**config.mk**
```make
export PLATFORM = asap7
export DESIGN_NAME = shift_serializer
export DESIGN_NICKNAME = d
export VERILOG_FILES = /design/src/rtl/shift_serializer.sv
export SDC_FILE = /design/constraint.sdc
export NUM_CORES = 1
export LEC_CHECK = 0
export ABC_AREA = 1
export BUFFER_PORTS_ARGS = -buffer_cell BUFx2_ASAP7_75t_R
export CAP_MARGIN = 10
export CORE_MARGIN = 1
export CORE_UTILIZATION = 60
export CORNER = BC
export DETAILED_ROUTE_END_ITERATION = 10
export GPL_TIMING_DRIVEN = 0
export HOLD_SLACK_MARGIN = 5.0
export PLACE_DENSITY = 0.94
export SLEW_MARGIN = 30
export SYNTH_ARGS = -nofsm -noshare
export SYNTH_HDL_FRONTEND = slang
export SYNTH_SLANG_ARGS = --single-unit
```
**constraint.sdc**
```tcl
# times in ps, capacitances in fF
create_clock -name clk -period 209 [get_ports clk]
set_input_delay 41.8 -clock clk [delete_from_list [all_inputs] [get_ports clk]]
set_output_delay 41.8 -clock clk [all_outputs]
set_load 1 [all_outputs]
```
**src/rtl/shift_serializer.sv**
```systemverilog
// Parallel-to-serial transmitter: accepts one W-bit word via valid/ready and
// emits it one bit per consumed cycle, LSB- or MSB-first, with a done pulse.
module shift_serializer #(
    parameter int W = 8
) (
    input  logic         clk,
    input  logic         rst,
    input  logic [W-1:0] in,
    input  logic         load_valid,
    output logic         load_ready,
    input  logic         SRL,
    input  logic         shift_en,
    output logic         Sout,
    output logic         Sout_valid,
    output logic         last,
    output logic         done
);

    localparam int CW = $clog2(W);

    typedef enum logic {
        IDLE,
        SHIFT
    } state_t;

    state_t         state_q;
    logic [W-1:0]   shreg_q;
    logic [W-1:0]   shreg_d;
    logic [CW-1:0]  cnt_q;
    logic           dir_q;
    logic           done_q;
    logic           at_last;
    logic           accept;

    assign at_last = (cnt_q == CW'(W - 1));
    assign accept  = load_valid && load_ready;

    // Zero-filled shift toward whichever end is currently driving Sout.
    always_comb begin
        shreg_d = shreg_q;
        if (dir_q) begin
            shreg_d = {1'b0, shreg_q[W-1:1]};
        end else begin
            shreg_d = {shreg_q[W-2:0], 1'b0};
        end
    end

    always_ff @(posedge clk or posedge rst) begin
        if (rst) begin
            state_q <= IDLE;
            shreg_q <= '0;
            cnt_q   <= '0;
            dir_q   <= 1'b0;
            done_q  <= 1'b0;
        end else begin
            done_q <= 1'b0;
            case (state_q)
                IDLE: begin
                    if (accept) begin
                        shreg_q <= in;
                        dir_q   <= SRL;
                        cnt_q   <= '0;
                        state_q <= SHIFT;
                    end
                end
                SHIFT: begin
                    if (shift_en) begin
                        if (at_last) begin
                            state_q <= IDLE;
                            done_q  <= 1'b1;
                            shreg_q <= '0;
                            cnt_q   <= '0;
                        end else begin
                            shreg_q <= shreg_d;
                            cnt_q   <= cnt_q + 1'b1;
                        end
                    end
                end
                default: state_q <= IDLE;
            endcase
        end
    end

    // load_ready is gated by rst directly so it is low for the whole reset.
    assign load_ready = (state_q == IDLE) && !rst;
    assign Sout_valid = (state_q == SHIFT);
    assign last       = (state_q == SHIFT) && at_last;
    assign Sout       = (state_q == SHIFT) ? (dir_q ? shreg_q[0] : shreg_q[W-1]) : 1'b0;
    assign done       = done_q;

endmodule

```
**asap7_excerpts/config.mk**
```make
# From asap7/config.mk (excerpt)
# A value set with ?= is a default, which the design's own settings replace.
export DONT_USE_CELLS          = *x1p*_ASAP7* *xp*_ASAP7*
export DONT_USE_CELLS          += SDF* ICG*
export PLACE_DENSITY ?= 0.60
export MIN_ROUTING_LAYER       ?= M2
export MIN_CLK_ROUTING_LAYER   ?= M4
export MAX_ROUTING_LAYER       ?= M7
```
**asap7_excerpts/tech.lef**
```lef
# From asap7/lef/asap7_tech_1x_201209.lef (excerpt)
LAYER M1
  TYPE ROUTING ;
  DIRECTION VERTICAL ;
  PITCH 0.036 ;
  WIDTH 0.018 ;
END M1
LAYER M2
  TYPE ROUTING ;
  DIRECTION HORIZONTAL ;
  WIDTH 0.018 ;
  PITCH 0.045 0.036 ;
END M2
LAYER M3
  TYPE ROUTING ;
  DIRECTION VERTICAL ;
  PITCH 0.036 ;
  WIDTH 0.018 ;
END M3
LAYER M4
  TYPE ROUTING ;
  DIRECTION HORIZONTAL ;
  PITCH 0.048 ;
  WIDTH 0.024 ;
END M4
LAYER M5
  TYPE ROUTING ;
  DIRECTION VERTICAL ;
  PITCH 0.048 ;
  WIDTH 0.024 ;
END M5
LAYER M6
  TYPE ROUTING ;
  DIRECTION HORIZONTAL ;
  PITCH 0.064 ;
  WIDTH 0.032 ;
END M6
LAYER M7
  TYPE ROUTING ;
  DIRECTION VERTICAL ;
  PITCH 0.064 ;
  WIDTH 0.032 ;
  TYPE ROUTING ;
  DIRECTION VERTICAL ;
END M7
# From asap7/lef/asap7sc7p5t_28_R_1x_220121a.lef (excerpt)
SITE asap7sc7p5t
  CLASS CORE ;
  SIZE 0.054 BY 0.270 ;
END asap7sc7p5t
```
**asap7_excerpts/setRC.tcl**
```tcl
# From asap7/setRC.tcl (excerpt)
# kohm/um and fF/um, for estimates until the routed wires are extracted.
set_layer_rc -layer M2 -resistance 4.62311E-02 -capacitance 1.84542E-01
set_layer_rc -layer M3 -resistance 3.63251E-02 -capacitance 1.53955E-01
set_layer_rc -layer M4 -resistance 2.03083E-02 -capacitance 1.89434E-01
set_layer_rc -layer M5 -resistance 1.93005E-02 -capacitance 1.71593E-01
set_layer_rc -layer M6 -resistance 1.18619E-02 -capacitance 1.76146E-01
set_layer_rc -layer M7 -resistance 1.25311E-02 -capacitance 1.47030E-01
set_wire_rc -signal -resistance 3.23151E-02 -capacitance 1.73323E-01
set_wire_rc -clock -resistance 5.13971E-02 -capacitance 1.44549E-01
```
**asap7_excerpts/cells.lib**
```liberty
/* Excerpt of the cell library that the flow read, with its values unchanged. Cells: for some kinds
   of gate, the type with the most total area after synthesis of the first run. It also covers part
   of the worst setup path after synthesis of the first run. Some of that path's arcs have their
   delay table, with only the index points near the path's slews and loads. Where several tables fit
   an arc's edges, the slowest sets its delay; tables that set no delay on this path are left out.
   The other tables are samples, cut to their first index points. Units and nominal conditions, the
   same in each file, are given once. Everything else is left out. */
/* asap7/lib/NLDM/asap7sc7p5t_AO_RVT_FF_nldm_211120.lib.gz */
library (asap7sc7p5t_AO_RVT_FF_nldm_211120) {
  delay_model : table_lookup;
  capacitive_load_unit (1,ff);
  leakage_power_unit : "1pW";
  time_unit : "1ps";
  voltage_unit : "1V";
  nom_temperature : 0;
  nom_voltage : 0.77;
  operating_conditions (PVT_0P77V_0C) {
    process : 1;
    temperature : 0;
    voltage : 0.77;
  }
  power_lut_template (power_template_7x7_x1) {
    variable_1 : input_transition_time;
    variable_2 : total_output_net_capacitance;
  }
  cell (AOI21x1_ASAP7_75t_R) {
    area : 0.11664;
    leakage_power () {
      value : 80.7926;
    }
    pin (Y) {
      direction : output;
      function : "(!A1 * !B) + (!A2 * !B)";
      max_capacitance : 23.04;
      internal_power () {
        related_pin : "B";
        when : "(!A1 * !A2)";
        rise_power (power_template_7x7_x1) {
          index_1 ("5, 10, 20");
          index_2 ("0.36, 0.72, 1.44");
          values ( \
            "0.3248, 0.329582, 0.334552", \
            "0.319334, 0.321987, 0.326667", \
            "0.323579, 0.324528, 0.326231" \
          );
        }
      }
    }
    pin (A1) {
      direction : input;
      capacitance : 1.23979;
    }
    pin (A2) {
      direction : input;
      capacitance : 1.08977;
    }
    pin (B) {
      direction : input;
      capacitance : 1.24162;
    }
  }
}
/* asap7/lib/NLDM/asap7sc7p5t_INVBUF_RVT_FF_nldm_220122.lib.gz */
library (asap7sc7p5t_INVBUF_RVT_FF_nldm_211120) {
  lu_table_template (delay_template_7x7_x1) {
    variable_1 : input_net_transition;
    variable_2 : total_output_net_capacitance;
  }
  cell (BUFx2_ASAP7_75t_R) {
    area : 0.0729;
    pin (Y) {
      direction : output;
      function : "A";
      max_capacitance : 92.16;
      timing () {
        related_pin : "A";
        timing_sense : positive_unate;
        timing_type : combinational;
        cell_rise (delay_template_7x7_x1) {
          index_1 ("10, 20, 40");
          index_2 ("2.88, 5.76, 11.52");
          values ( \
            "16.6819, 20.7855, 28.5441", \
            "19.4002, 23.4934, 31.2509", \
            "23.184, 27.2907, 35.1222" \
          );
        }
      }
    }
    pin (A) {
      direction : input;
      capacitance : 0.577042;
    }
  }
}
/* asap7/lib/NLDM/asap7sc7p5t_OA_RVT_FF_nldm_211120.lib.gz */
library (asap7sc7p5t_OA_RVT_FF_nldm_211120) {
  lu_table_template (delay_template_7x7_x1) {
    variable_1 : input_net_transition;
    variable_2 : total_output_net_capacitance;
  }
  cell (OA211x2_ASAP7_75t_R) {
    area : 0.11664;
    pin (Y) {
      direction : output;
      function : "(A1 * B * C) + (A2 * B * C)";
      max_capacitance : 92.16;
      timing () {
        related_pin : "B";
        timing_sense : positive_unate;
        timing_type : combinational;
        when : "(A1 * A2 * C)";
        cell_fall (delay_template_7x7_x1) {
          index_1 ("5, 10");
          index_2 ("1.44, 2.88");
          values ( \
            "25.5709, 28.4498", \
            "27.1545, 30.0301" \
          );
        }
      }
    }
    pin (A1) {
      direction : input;
      capacitance : 0.541166;
    }
    pin (A2) {
      direction : input;
      capacitance : 0.570419;
    }
    pin (B) {
      direction : input;
      capacitance : 0.437017;
    }
    pin (C) {
      direction : input;
      capacitance : 0.447261;
    }
  }
}
/* asap7/lib/NLDM/asap7sc7p5t_SIMPLE_RVT_FF_nldm_211120.lib.gz */
library (asap7sc7p5t_SIMPLE_RVT_FF_nldm_250407) {
  lu_table_template (delay_template_7x7) {
    variable_1 : input_net_transition;
    variable_2 : total_output_net_capacitance;
  }
  cell (NAND2x1_ASAP7_75t_R) {
    area : 0.08748;
    cell_leakage_power : 73.0228;
    leakage_power () {
      value : 73.0228;
    }
    pin (Y) {
      direction : output;
      function : "(!A) + (!B)";
      max_capacitance : 46.08;
      timing () {
        related_pin : "A";
        timing_sense : negative_unate;
        timing_type : combinational;
        cell_fall (delay_template_7x7) {
          index_1 ("20, 40");
          index_2 ("0.72, 1.44, 2.88");
          values ( \
            "7.63134, 9.55224, 12.9468", \
            "8.94421, 11.3913, 15.4823" \
          );
        }
      }
    }
    pin (A) {
      direction : input;
      capacitance : 1.07898;
    }
    pin (B) {
      direction : input;
      capacitance : 1.08055;
    }
  }
  cell (NOR2x1_ASAP7_75t_R) {
    area : 0.08748;
    cell_leakage_power : 45.8729;
    leakage_power () {
      value : 45.8729;
    }
    pin (Y) {
      direction : output;
      function : "(!A * !B)";
      max_capacitance : 46.08;
    }
    pin (A) {
      direction : input;
      capacitance : 1.08944;
    }
    pin (B) {
      direction : input;
      capacitance : 1.10419;
    }
  }
}
/* asap7/lib/NLDM/asap7sc7p5t_SEQ_RVT_FF_nldm_220123.lib */
library (asap7sc7p5t_SEQ_RVT_FF_nldm_220123) {
  lu_table_template (delay_template_7x7) {
    variable_1 : input_net_transition;
    variable_2 : total_output_net_capacitance;
  }
  power_lut_template (passive_power_template_7x1) {
    variable_1 : input_transition_time;
  }
  cell (DFFASRHQNx1_ASAP7_75t_R) {
    area : 0.37908;
    leakage_power () {
      value : 190.671;
    }
    pin (QN) {
      direction : output;
      function : "IQN";
      max_capacitance : 46.08;
      timing () {
        related_pin : "CLK";
        timing_sense : non_unate;
        timing_type : rising_edge;
        cell_rise (delay_template_7x7) {
          index_1 ("5, 10");
          index_2 ("0.72, 1.44");
          values ( \
            "36.9439, 40.4758", \
            "38.459, 42.001" \
          );
        }
      }
    }
    pin (CLK) {
      direction : input;
      capacitance : 0.503152;
      internal_power () {
        when : "(!D * !RESETN * !SETN * !QN)";
        rise_power (passive_power_template_7x1) {
          index_1 ("5, 10, 20");
          values ( \
            "0.3345, 0.32966, 0.324972" \
          );
        }
      }
    }
    pin (D) {
      direction : input;
      capacitance : 0.623429;
    }
    pin (RESETN) {
      direction : input;
      capacitance : 0.802909;
    }
    pin (SETN) {
      direction : input;
      capacitance : 1.16446;
    }
    ff (IQN,IQNN) {
      clear : "!SETN";
      clocked_on : "CLK";
      next_state : "!D";
      preset : "!RESETN";
    }
  }
}
```
---- Cells and area after synthesis of the first run, for the excerpt's cell types ----
instances and area
  cell type                      number  area of all instances (um^2)
  DFFASRHQNx1                    14      5.307
  AOI21x1                        20      2.333
  NAND2x1                        16      1.400
  NOR2x1                         14      1.225
  BUFx2                          2       0.146
  OA211x2                        1       0.117
  types not in the excerpt (12)  45      3.805
  total                          112     14.332

---- Cell delays on the worst setup path before layout of the first run ----
Ideal clock, no wire load.
start of the path
  path kind ............................... reg-to-output
  clock arrival at the launching flip-flop .. 0.0 ps
arcs
  cell type    pins       edges         input slew (ps)  fanout  output load (fF)  arc delay (ps)  arrival at the output (ps)
  DFFASRHQNx1  CLK -> QN  rise -> rise  0.0              1       0.58              34.7            34.7
  BUFx2        A -> Y     rise -> rise  12.5             8       7.74              24.1            58.9
  BUFx3        A -> Y     rise -> rise  25.8             10      10.76             26.1            84.9
  NAND2x1      A -> Y     rise -> fall  24.7             1       0.43              7.1             92.0
  OA211x2      B -> Y     fall -> fall  9.1              1       1.00              26.0            118.0
at the end point
  arrival ................................. 118.0 ps
  data required time ...................... 167.2 ps
  setup slack ............................. 49.2 ps

==> run_results.csv, run 1 <==
group,metric,value,unit
critical_path,cp_slowest_cell,"DFFASRHQNx1",
yosys,postSynth.asyncResetShare,100.0,%
power_and_ir_drop,finalPower,0.7351,mW
die,core_area,22.31,um^2
global_route,grt_pass1_wl,413,um
route,wl_m4,18,um
route,firstDrtPassIters,2,
placed_design,port_buffers,17,
hold_path,min_path_type,"in -> reg",
timing,setup_violations,0,
critical_path,critPathMaxStageDelay,63,ps
clocking,cts_tree,"done",
route,route.vias.total,1011,
placed_design,hpwlAfterDp,188.8,um
power_and_ir_drop,p_leak,8.422,nW
timing,finalCriticalPeriod,197.6,ps
layout,multi_input_area,7.932,um^2
timing,drv_slew,0,
yosys,synth_cells,112,
yosys,synthDistinctLibCells,18,
clocking,ctsHtreeMaxLevel,1,
critical_path,end_kind,"output pin",
timing,slew_headroom,74.90,%
clocking,clock-sinks,14,
critical_path,path_cells,"INVx4 > OA211x2 > BUFx2",
yosys,syn_avg_cell_area,0.1280,um^2
layout,finish.utilization,78.37,%
power_and_ir_drop,ir_worst_vdd,0.01616,V
critical_path,worstPathArrival,156,ps
layout,layout-drive-gt1-share,28.97,%
route,antenna_left,0,
global_route,overflow,0,
die,dieHeight,6.887,um
route,m3_length,121,um
timing,tightest_slew,80.33,ps
clocking,postCtsSetupBuffers,0,
die,num_rows,17,
clocking,numCtsBuffers,3,
clocking,cts_hold_buf,0,
yosys,yosysWarnings,1,
yosys,synth_top_area_share,37.03,%
clocking,clockRootBuffer,"BUFx2",
critical_path,crit_required,167,ps
critical_path,start_kind,"flip-flop",
yosys,ys_ff_latch,14,
route,topRoutingLayerUsed,"M5",
yosys,synth_commonest_cells,"20 x AOI21x1, 16 x NAND2x1, 14 x DFFASRHQNx1, 14 x NOR2x1, 13 x INVx1",
yosys,synth.most_common_cell,"AOI21x1",
route,vias_per_cell,5.648,
yosys,synth_flop_cell,"DFFASRHQNx1",
layout,antenna_cells,0,
clocking,insertion_delay,31,ps
yosys,synth_area,14.33,um^2
timing,rsz0062_at_grt,"false",
yosys,yosysTopAreaCell,"DFFASRHQNx1",
timing,hold_viol,0,
job,maxCapViolCount,0,
yosys,synthTopCellsByArea,"DFFASRHQNx1 37%, AOI21x1 16%, NAND2x1 9.8%, NOR2x1 8.5%, OAI21x1 7.3%",
global_route,grt.total_usage,6.673,%
layout,syn_to_final_growth,21.97,%
timing,post-route-period-util,94.54,%
route,wl_m2,84,um
layout,regArea,5.307,um^2
critical_path,crit_fanout,5,
global_route,grt_pass1_vias,1003,
layout,nFillCells,119,
timing,max_freq,5061,MHz
timing,tns,0,ps
yosys,ys_seq_area_share,37.03,%
layout,nNetsFinal,159,
route,wl_per_cell,1.318,um
route,wl,236,um
placed_design,gp_congestion,0.4749,
clocking,clockBufferDepth,2,
die,io_pins,18,
global_route,grt_max_degree,16,
route,drc,0,
outcome,outcome,"complete, no violations",
critical_path,critPathKind,"reg -> out",
power_and_ir_drop,p_per_area,42050,nW/um^2
die,start_util,64.25,%
die,dieWidth,6.887,um
timing,skew,2.047,ps
die,die-area,47.43,um^2
route,drt_iter0_drc,10,
clocking,clk_pin_slew,19,ps
[worst paths after layout]
| path | startpoint | endpoint | slack [ps] | cells after the start |
|---|---|---|---|---|
| worst max-delay path | Sout_valid | Sout | 11 | 3 |
| worst min-delay path | shift_en | Sout_valid | 17 | 2 |
| worst max register to register | Sout_valid | shreg_q[5] | 47 | 5 |
| worst min register to register | cnt_q[2] | cnt_q[2] | 38 | 1 |
| max in group asynchronous | rst | shreg_q[4] | 178 | 2 |
| min in group asynchronous | rst | done | 18 | 2 |
[flip-flops by register name (all words and copies together) (netlist names)]
signal	count
shreg_q	8
cnt_q	3
Sout_valid	1
dir_q	1
done	1
[logic make-up after synthesis]
group / count (synthesis) / share of synthesized area, %
AO/OA/AOI/OAI: 31 / 25.03
buffers and inverters: 19 / 7.325
flip-flops: 14 / 37.03
other: 1 / 0.3052
AND/OR/NAND/NOR: 47 / 30.32
[where the power goes]
part           total (mW)  switching (mW)  internal [mW]
clock              0.0744          0.0336         0.0408
combinational       0.441           0.274          0.167
sequential          0.220          0.0432          0.177
total               0.735           0.350          0.385
[what timing repair did]
action / CTS / global route
setup endpoints to repair: 1 / 1
gates resized for setup: 3 / 1
pin swaps: 0 / 0
[routing by layer]
| layer | up-vias | track usage, % |
|---|---|---|
| M1 | 401 | - |
| M7 | - | 0 |
| M5 | 0 | 2.890 |
| M6 | 0 | 0 |
| M3 | 51 | 13.16 |
| M2 | 544 | 14.27 |
| M4 | 15 | 2.401 |
[stage by stage]
| step | cells | setup WS (ps) | hold slack (ps) | area [um^2] |
|---|---|---|---|---|
| after global placement | 176 | 29.97 | 38.07 | 17.13 |
| after detailed placement | 176 | 29.52 | 38.07 | 17.13 |
| after global routing | 179 | 6.735 | 17.14 | 17.48 |
| after CTS | 180 | 3.062 | 17.71 | 17.60 |
| final | 179 | 11.42 | 17.48 | 17.48 |
| after floorplan | 125 | 49.19 | 36.87 | 14.90 |
[final cells by class]
cell class	count	share of cell area, %
Multi-Input combinational cell	78	45.37
Sequential cell	14	30.36
Timing Repair Buffer	17	7.089
Tap cell	34	5.671
Inverter	15	4.170
Tie cell	14	3.503
Clock buffer	4	2.252
Buffer	3	1.585
[layout by cell type, fill, tap and decap left out, drive strengths merged]
master,instances
AND3,1
DFFASRHQN,14
OAI21,9
AOI21,20
INV,15
OA211,1
TIEHI,14
NOR2,15
AO21,1
AND2,11
NAND2,19
BUF,24
OR3,1
[worst max-delay path, delay by kind of cell (launching register included)]
family / cells / cell delay [ps]
buffers and inverters: 2 / 29
DFF: 1 / 63
AOI/OAI and AO/OA: 1 / 31
Note: power is estimated with default switching activity, not from simulation.
==> inputs of run 2 (changes only) <==
--- a/config.mk
+++ b/config.mk
@@ -5,16 +5,15 @@
 export SDC_FILE = /design/constraint.sdc
 export NUM_CORES = 1
 export LEC_CHECK = 0
-export ABC_AREA = 1
 export BUFFER_PORTS_ARGS = -buffer_cell BUFx2_ASAP7_75t_R
 export CAP_MARGIN = 10
 export CORE_MARGIN = 1
-export CORE_UTILIZATION = 60
+export CORE_UTILIZATION = 59
 export CORNER = BC
 export DETAILED_ROUTE_END_ITERATION = 10
 export GPL_TIMING_DRIVEN = 0
 export HOLD_SLACK_MARGIN = 5.0
-export PLACE_DENSITY = 0.94
+export PLACE_DENSITY = 0.93
 export SLEW_MARGIN = 30
 export SYNTH_ARGS = -nofsm -noshare
 export SYNTH_HDL_FRONTEND = slang
==> run 2 against run 1 <==
Area after synthesis down 6.7%. Maximum frequency up 1.0%. Routed wire length up 0.42%. Utilization down 2.7 points. Global-route usage up 0.18 points. Critical path type unchanged. Critical endpoint is now last.
==> run_results.csv, run 2 <==
group,metric,value,unit
yosys,synth_top_area_share,39.69,%
placed_design,port_buffers,17,
die,core_area,21.56,um^2
timing,max_freq,5113,MHz
route,wl_m4,24,um
timing,hold_viol,0,
power_and_ir_drop,p_leak,8.556,nW
route,vias_per_cell,6.184,
critical_path,worstPathArrival,154,ps
timing,skew,2.010,ps
timing,rsz0062_at_grt,"false",
yosys,synth.most_common_cell,"DFFASRHQNx1",
clocking,insertion_delay,30,ps
power_and_ir_drop,p_per_area,40180,nW/um^2
yosys,synth_commonest_cells,"14 x DFFASRHQNx1, 12 x NAND2x1, 10 x AO21x1, 8 x AND2x2, 8 x INVx1",
timing,tightest_slew,99.06,ps
outcome,outcome,"complete, no violations",
layout,antenna_cells,0,
die,start_util,62.00,%
clocking,clockRootBuffer,"BUFx2",
job,maxCapViolCount,0,
route,m3_length,124,um
die,dieWidth,6.760,um
timing,post-route-period-util,93.58,%
hold_path,min_path_type,"in -> reg",
critical_path,crit_required,167,ps
layout,largest_reg_flops,8,
clocking,clk_pin_slew,18,ps
layout,layout_common_cells,"20 x BUFx2, 14 x DFFASRHQNx1, 14 x TIEHIx1",
timing,setup_violations,0,
die,io_pins,18,
global_route,grt.total_usage,6.854,%
clocking,numCtsBuffers,3,
yosys,ys_ff_latch,14,
route,wl,237,um
placed_design,hpwlAfterDp,176.6,um
layout,syn_to_final_growth,22.03,%
yosys,ys_seq_area_share,39.69,%
route,antenna_left,0,
clocking,clock-sinks,14,
layout,reg.largest.list,"shreg_q x8, cnt_q x3",
yosys,yosysWarnings,1,
clocking,cts_resized,0,
die,die-area,45.70,um^2
layout,layout_commonest_cell,"BUFx2",
yosys,yosysTopAreaCell,"DFFASRHQNx1",
critical_path,critPathKind,"reg -> out",
layout,finish.utilization,75.66,%
yosys,synthTopCellsByArea,"DFFASRHQNx1 40%, NAND2x1 7.9%, AO21x1 6.5%, AOI22x1 6.5%, OA21x2 5.3%",
global_route,grt_pass1_wl,389,um
clocking,cts_tree,"done",
route,drc,0,
global_route,overflow,0,
layout,top_register,"shreg_q",
timing,drv_slew,0,
route,route.vias.total,1008,
critical_path,start_kind,"flip-flop",
yosys,synthDistinctLibCells,27,
global_route,grt_max_degree,20,
critical_path,crit_fanout,10,
critical_path,end_kind,"output pin",
yosys,synth_cells,97,
yosys,synth_area,13.37,um^2
die,num_rows,17,
global_route,grt_pass1_vias,921,
yosys,syn_avg_cell_area,0.1378,um^2
route,wl_per_cell,1.454,um
die,dieHeight,6.760,um
yosys,synth_flop_cell,"DFFASRHQNx1",
clocking,cts_hold_buf,0,
timing,slew_headroom,69.04,%
route,firstDrtPassIters,2,
clocking,ctsHtreeMaxLevel,1,
yosys,postSynth.asyncResetShare,100.0,%
clocking,clockBufferDepth,2,
route,wl_m2,78,um
timing,finalCriticalPeriod,195.6,ps
route,drt_iter0_drc,6,
timing,tns,0,ps
layout,layout-drive-gt1-share,38.76,%
layout,nNetsFinal,144,
placed_design,gp_congestion,0.4774,
power_and_ir_drop,ir_worst_vdd,0.01654,V
[run 2: final cells by class]
cell class | instances | area (um^2)
Inverter | 10 | 0.4811
Tap cell | 34 | 0.9914
Clock buffer | 3 | 0.2187
Buffer | 5 | 0.5249
Timing Repair Buffer | 17 | 1.239
Multi-Input combinational cell | 66 | 6.940
Sequential cell | 14 | 5.307
Fill cell | 122 | 5.249
Tie cell | 14 | 0.6124
[run 2: through the flow]
stage | worst slack, ps | instance area [um^2] | hold WS [ps] | total power [mW] | instances
2_1_floorplan | 35.47 | 13.94 | 38.09 | 0.5591 | 110
3_3_place_gp | 9.541 | 16.17 | 40.07 | 0.6037 | 161
3_5_place_dp | 7.675 | 16.17 | 40.37 | 0.6096 | 161
4_1_cts | 13.83 | 16.32 | 24.83 | 0.6538 | 163
5_1_grt | 5.820 | 16.32 | 24.16 | 0.6755 | 163
6_report | 13.41 | 16.32 | 25.20 | 0.6556 | 163
[run 2: kinds of logic (layout without fill, tap and decap cells)]
logic type	Yosys count	after routing	synth area share, %
AO/OA/AOI/OAI	30	30	24.86
buffers and inverters	16	35	8.070
flip-flops	14	14	39.69
other	1	14	0.3272
AND/OR/NAND/NOR	36	36	27.04
[run 2: critical path, stage by stage, from the launching register on]
cell	delay (ps)
DFFASRHQNx1	57
NOR3x2	18
BUFx6f	19
NAND2x1	8
INVx1	6
BUFx2	14
[run 2: final timing paths]
path / from / to / slack, ps / depth (start not counted)
min in group asynchronous: rst / shreg_q[7] / 32 / 2
min reg2reg: shreg_q[4] / shreg_q[4] / 41 / 1
max: cnt_q[1] / last / 13 / 5
min: shift_en / done / 25 / 2
max reg2reg: Sout_valid / shreg_q[2] / 33 / 5
max in group asynchronous: rst / cnt_q[1] / 160 / 2
[run 2: timing repair]
action,4_1_cts,5_1_grt
setup buffers,0,0
setup endpoints to repair,1,0
endpoints found under the hold margin,0,0
[run 2: power breakdown]
| group | switching [mW] | internal (mW) | leakage, nW |
|---|---|---|---|
| sequential | 0.0553 | 0.174 | 1.68 |
| combinational | 0.179 | 0.198 | 6.75 |
| clock | 0.0301 | 0.0195 | 0.130 |
[run 2: layer usage]
metal	share of wire (%)	vias up	track usage, %
M1	-	381	-
M2	33	539	14.74
M3	52	74	13.92
M4	10	14	2.310
M5	3.8	0	2.562
M6	0	0	0
M7	0	-	0
==> inputs of run 3 (changes only) <==
--- a/config.mk
+++ b/config.mk
@@ -7,13 +7,14 @@
 export LEC_CHECK = 0
 export BUFFER_PORTS_ARGS = -buffer_cell BUFx2_ASAP7_75t_R
 export CAP_MARGIN = 10
-export CORE_MARGIN = 1
+export CORE_MARGIN = 1.2
 export CORE_UTILIZATION = 59
 export CORNER = BC
 export DETAILED_ROUTE_END_ITERATION = 10
 export GPL_TIMING_DRIVEN = 0
 export HOLD_SLACK_MARGIN = 5.0
 export PLACE_DENSITY = 0.93
+export SETUP_SLACK_MARGIN = 30.0
 export SLEW_MARGIN = 30
 export SYNTH_ARGS = -nofsm -noshare
 export SYNTH_HDL_FRONTEND = slang
==> run 3 against run 2 <==
Routed wire length is 7.6% higher. Utilization is 7.6 points higher. Largest power group unchanged. Total power grew 14%. Clock power about the same. Critical endpoint is now shreg_q[0]. Cell area is 10% higher. Combinational power rose by 26%. Largest cell class unchanged.
==> run_results.csv, run 3 (synthesis results as in run 2) <==
group,metric,value,unit
power_and_ir_drop,intPower,0.4610,mW
global_route,grt_pass1_wl,430,um
placed_design,port_buffers,17,
die,io_pins,18,
layout,nFillCells,82,
placed_design,place_inst,161,
timing,drv_slew,0,
timing,finalCriticalPeriod,182.0,ps
global_route,grt.total_usage,6.656,%
power_and_ir_drop,p_per_area,41660,nW/um^2
power_and_ir_drop,clkPwrFrac,6.6,%
route,wl_m4,29,um
die,dieHeight,7.160,um
route,firstDrtPassIters,4,
critical_path,crit_required,226,ps
route,wl_m2,87,um
layout,reg.largest.list,"shreg_q x8, cnt_q x3",
layout,finish.utilization,83.23,%
placed_design,preCtsSetupSlack,7.640,ps
route,drt_iter0_drc,25,
route,wl_per_cell,1.457,um
placed_design,gp_congestion,0.4755,
layout,layout_commonest_cell,"BUFx2",
layout,largest_reg_flops,8,
clocking,clockRootBuffer,"BUFx2",
job,maxCapViolCount,0,
power_and_ir_drop,p_leak,10.17,nW
power_and_ir_drop,switching_share,38.34,%
global_route,grt_pass1_vias,983,
die,num_rows,17,
timing,post-route-period-util,87.07,%
placed_design,hpwlAfterDp,175.8,um
critical_path,crit_fanout,9,
critical_path,reg2reg_slack,27,ps
clocking,clock-sinks,14,
route,topRoutingLayerUsed,"M5",
route,vias_per_cell,6.074,
layout,nNetsFinal,156,
timing,slew_headroom,83.36,%
layout,instances_no_fill,175,
power_and_ir_drop,p_sw,0.2867,mW
clocking,clockBufferDepth,2,
timing,hold_viol,0,
timing,tightest_slew,53.26,ps
critical_path,reg2reg_depth,6,
clocking,insertion_delay,31,ps
critical_path,start_kind,"flip-flop",
route,wl,255,um
global_route,grt_max_degree,17,
hold_path,min_path_type,"in -> async",
critical_path,r2r_end,"shreg_q[0]",
critical_path,worstPathArrival,199,ps
outcome,outcome,"complete, no violations",
layout,antenna_cells,0,
die,core_area,21.56,um^2
die,die-area,51.27,um^2
clocking,ctsHtreeMaxLevel,1,
power_and_ir_drop,pwr-share-comb,63.4,%
layout,layout_common_cells,"17 x BUFx2, 14 x DFFASRHQNx1, 14 x TIEHIx1",
timing,skew,2.086,ps
global_route,overflow,0,
layout,top_register,"shreg_q",
timing,setup_slack,27.03,ps
clocking,numCtsBuffers,3,
die,start_util,62.00,%
route,m3_length,125,um
clocking,clk_pin_slew,18,ps
route,drc,0,
timing,tns,0,ps
critical_path,critPathKind,"reg -> reg",
power_and_ir_drop,finalPower,0.7478,mW
layout,syn_to_final_growth,34.24,%
layout,layout-drive-gt1-share,45.39,%
critical_path,end_kind,"flip-flop",
power_and_ir_drop,ir_worst_vdd,0.01526,V
timing,setup_violations,0,
timing,max_freq,5495,MHz
timing,rsz0062_at_grt,"true",
critical_path,r2r-start,"cnt_q[2]",
clocking,cts_hold_buf,0,
route,antenna_left,0,
clocking,cts_tree,"done",
die,dieWidth,7.160,um
power_and_ir_drop,seq_power_share,30.0,%
route,route.vias.total,1063,
-- run 3: changes by cell type in the layout (fill, tap and decap cells not counted), sizes merged --
| cell | before | now |
|---|---|---|
| BUF | 25 | 37 |
-- run 3: worst max-delay path: stages (launching register included) --
cell         delay, ps
DFFASRHQNx1         52
NOR3x2              18
BUFx6f              16
BUFx3               18
OR4x1               27
OA211x2             27
AOI21x1              9
-- run 3: per-stage QoR --
stage          area [um^2]  hold slack, ps
2_1_floorplan        13.94           38.09
3_3_place_gp         16.17           40.06
3_5_place_dp         16.17           40.09
4_1_cts              17.31           24.60
5_1_grt              17.95           19.40
6_report             17.95           19.96
-- run 3: layout make-up --
class / count / area [um^2] / share of cell area [%]
tap: 34 / 0.9914 / 5.524
buffer: 6 / 0.9040 / 5.037
sequential: 14 / 5.307 / 29.57
tie: 14 / 0.6124 / 3.412
timing repair buffer: 28 / 2.333 / 13.00
inverter: 10 / 0.5249 / 2.924
clock buffer: 3 / 0.2187 / 1.219
multi-input combinational: 66 / 7.057 / 39.32
-- run 3: per-layer routing --
layer | up-vias | global-route usage, %
M1 | 405 | -
M6 | 0 | 0
M3 | 78 | 13.06
M5 | 0 | 3.141
M7 | - | 0
M4 | 15 | 1.983
M2 | 565 | 14.43
-- run 3: power by group through the flow --
stage                     combinational [mW]  clock, mW  sequential (mW)
after CTS                              0.441     0.0505            0.224
final                                  0.474     0.0495            0.224
after floorplan                        0.334          0            0.225
after detailed placement               0.377          0            0.232
after global routing                   0.494     0.0541            0.228
after global placement                 0.373          0            0.231
-- run 3: timing repair --
| action | in CTS | in global routing |
|---|---|---|
| setup endpoints to repair | 3 | 11 |
| setup buffers | 8 | 3 |
| gates cloned | 0 | 0 |
| pin swaps | 2 | 1 |
| resized for setup | 10 | 8 |
-- run 3: worst max-delay path by stage --
stage | cells past startpoint | slack, ps | end | startpoint
after CTS | 5 | 26 | last | cnt_q[0]
after global placement | 6 | 10 | shreg_q[2] | rst
after detailed placement | 6 | 8 | shreg_q[2] | rst
after global routing | 5 | 22 | last | cnt_q[1]
final | 6 | 27 | shreg_q[0] | cnt_q[2]
after floorplan | 5 | 35 | shreg_q[6] | rst
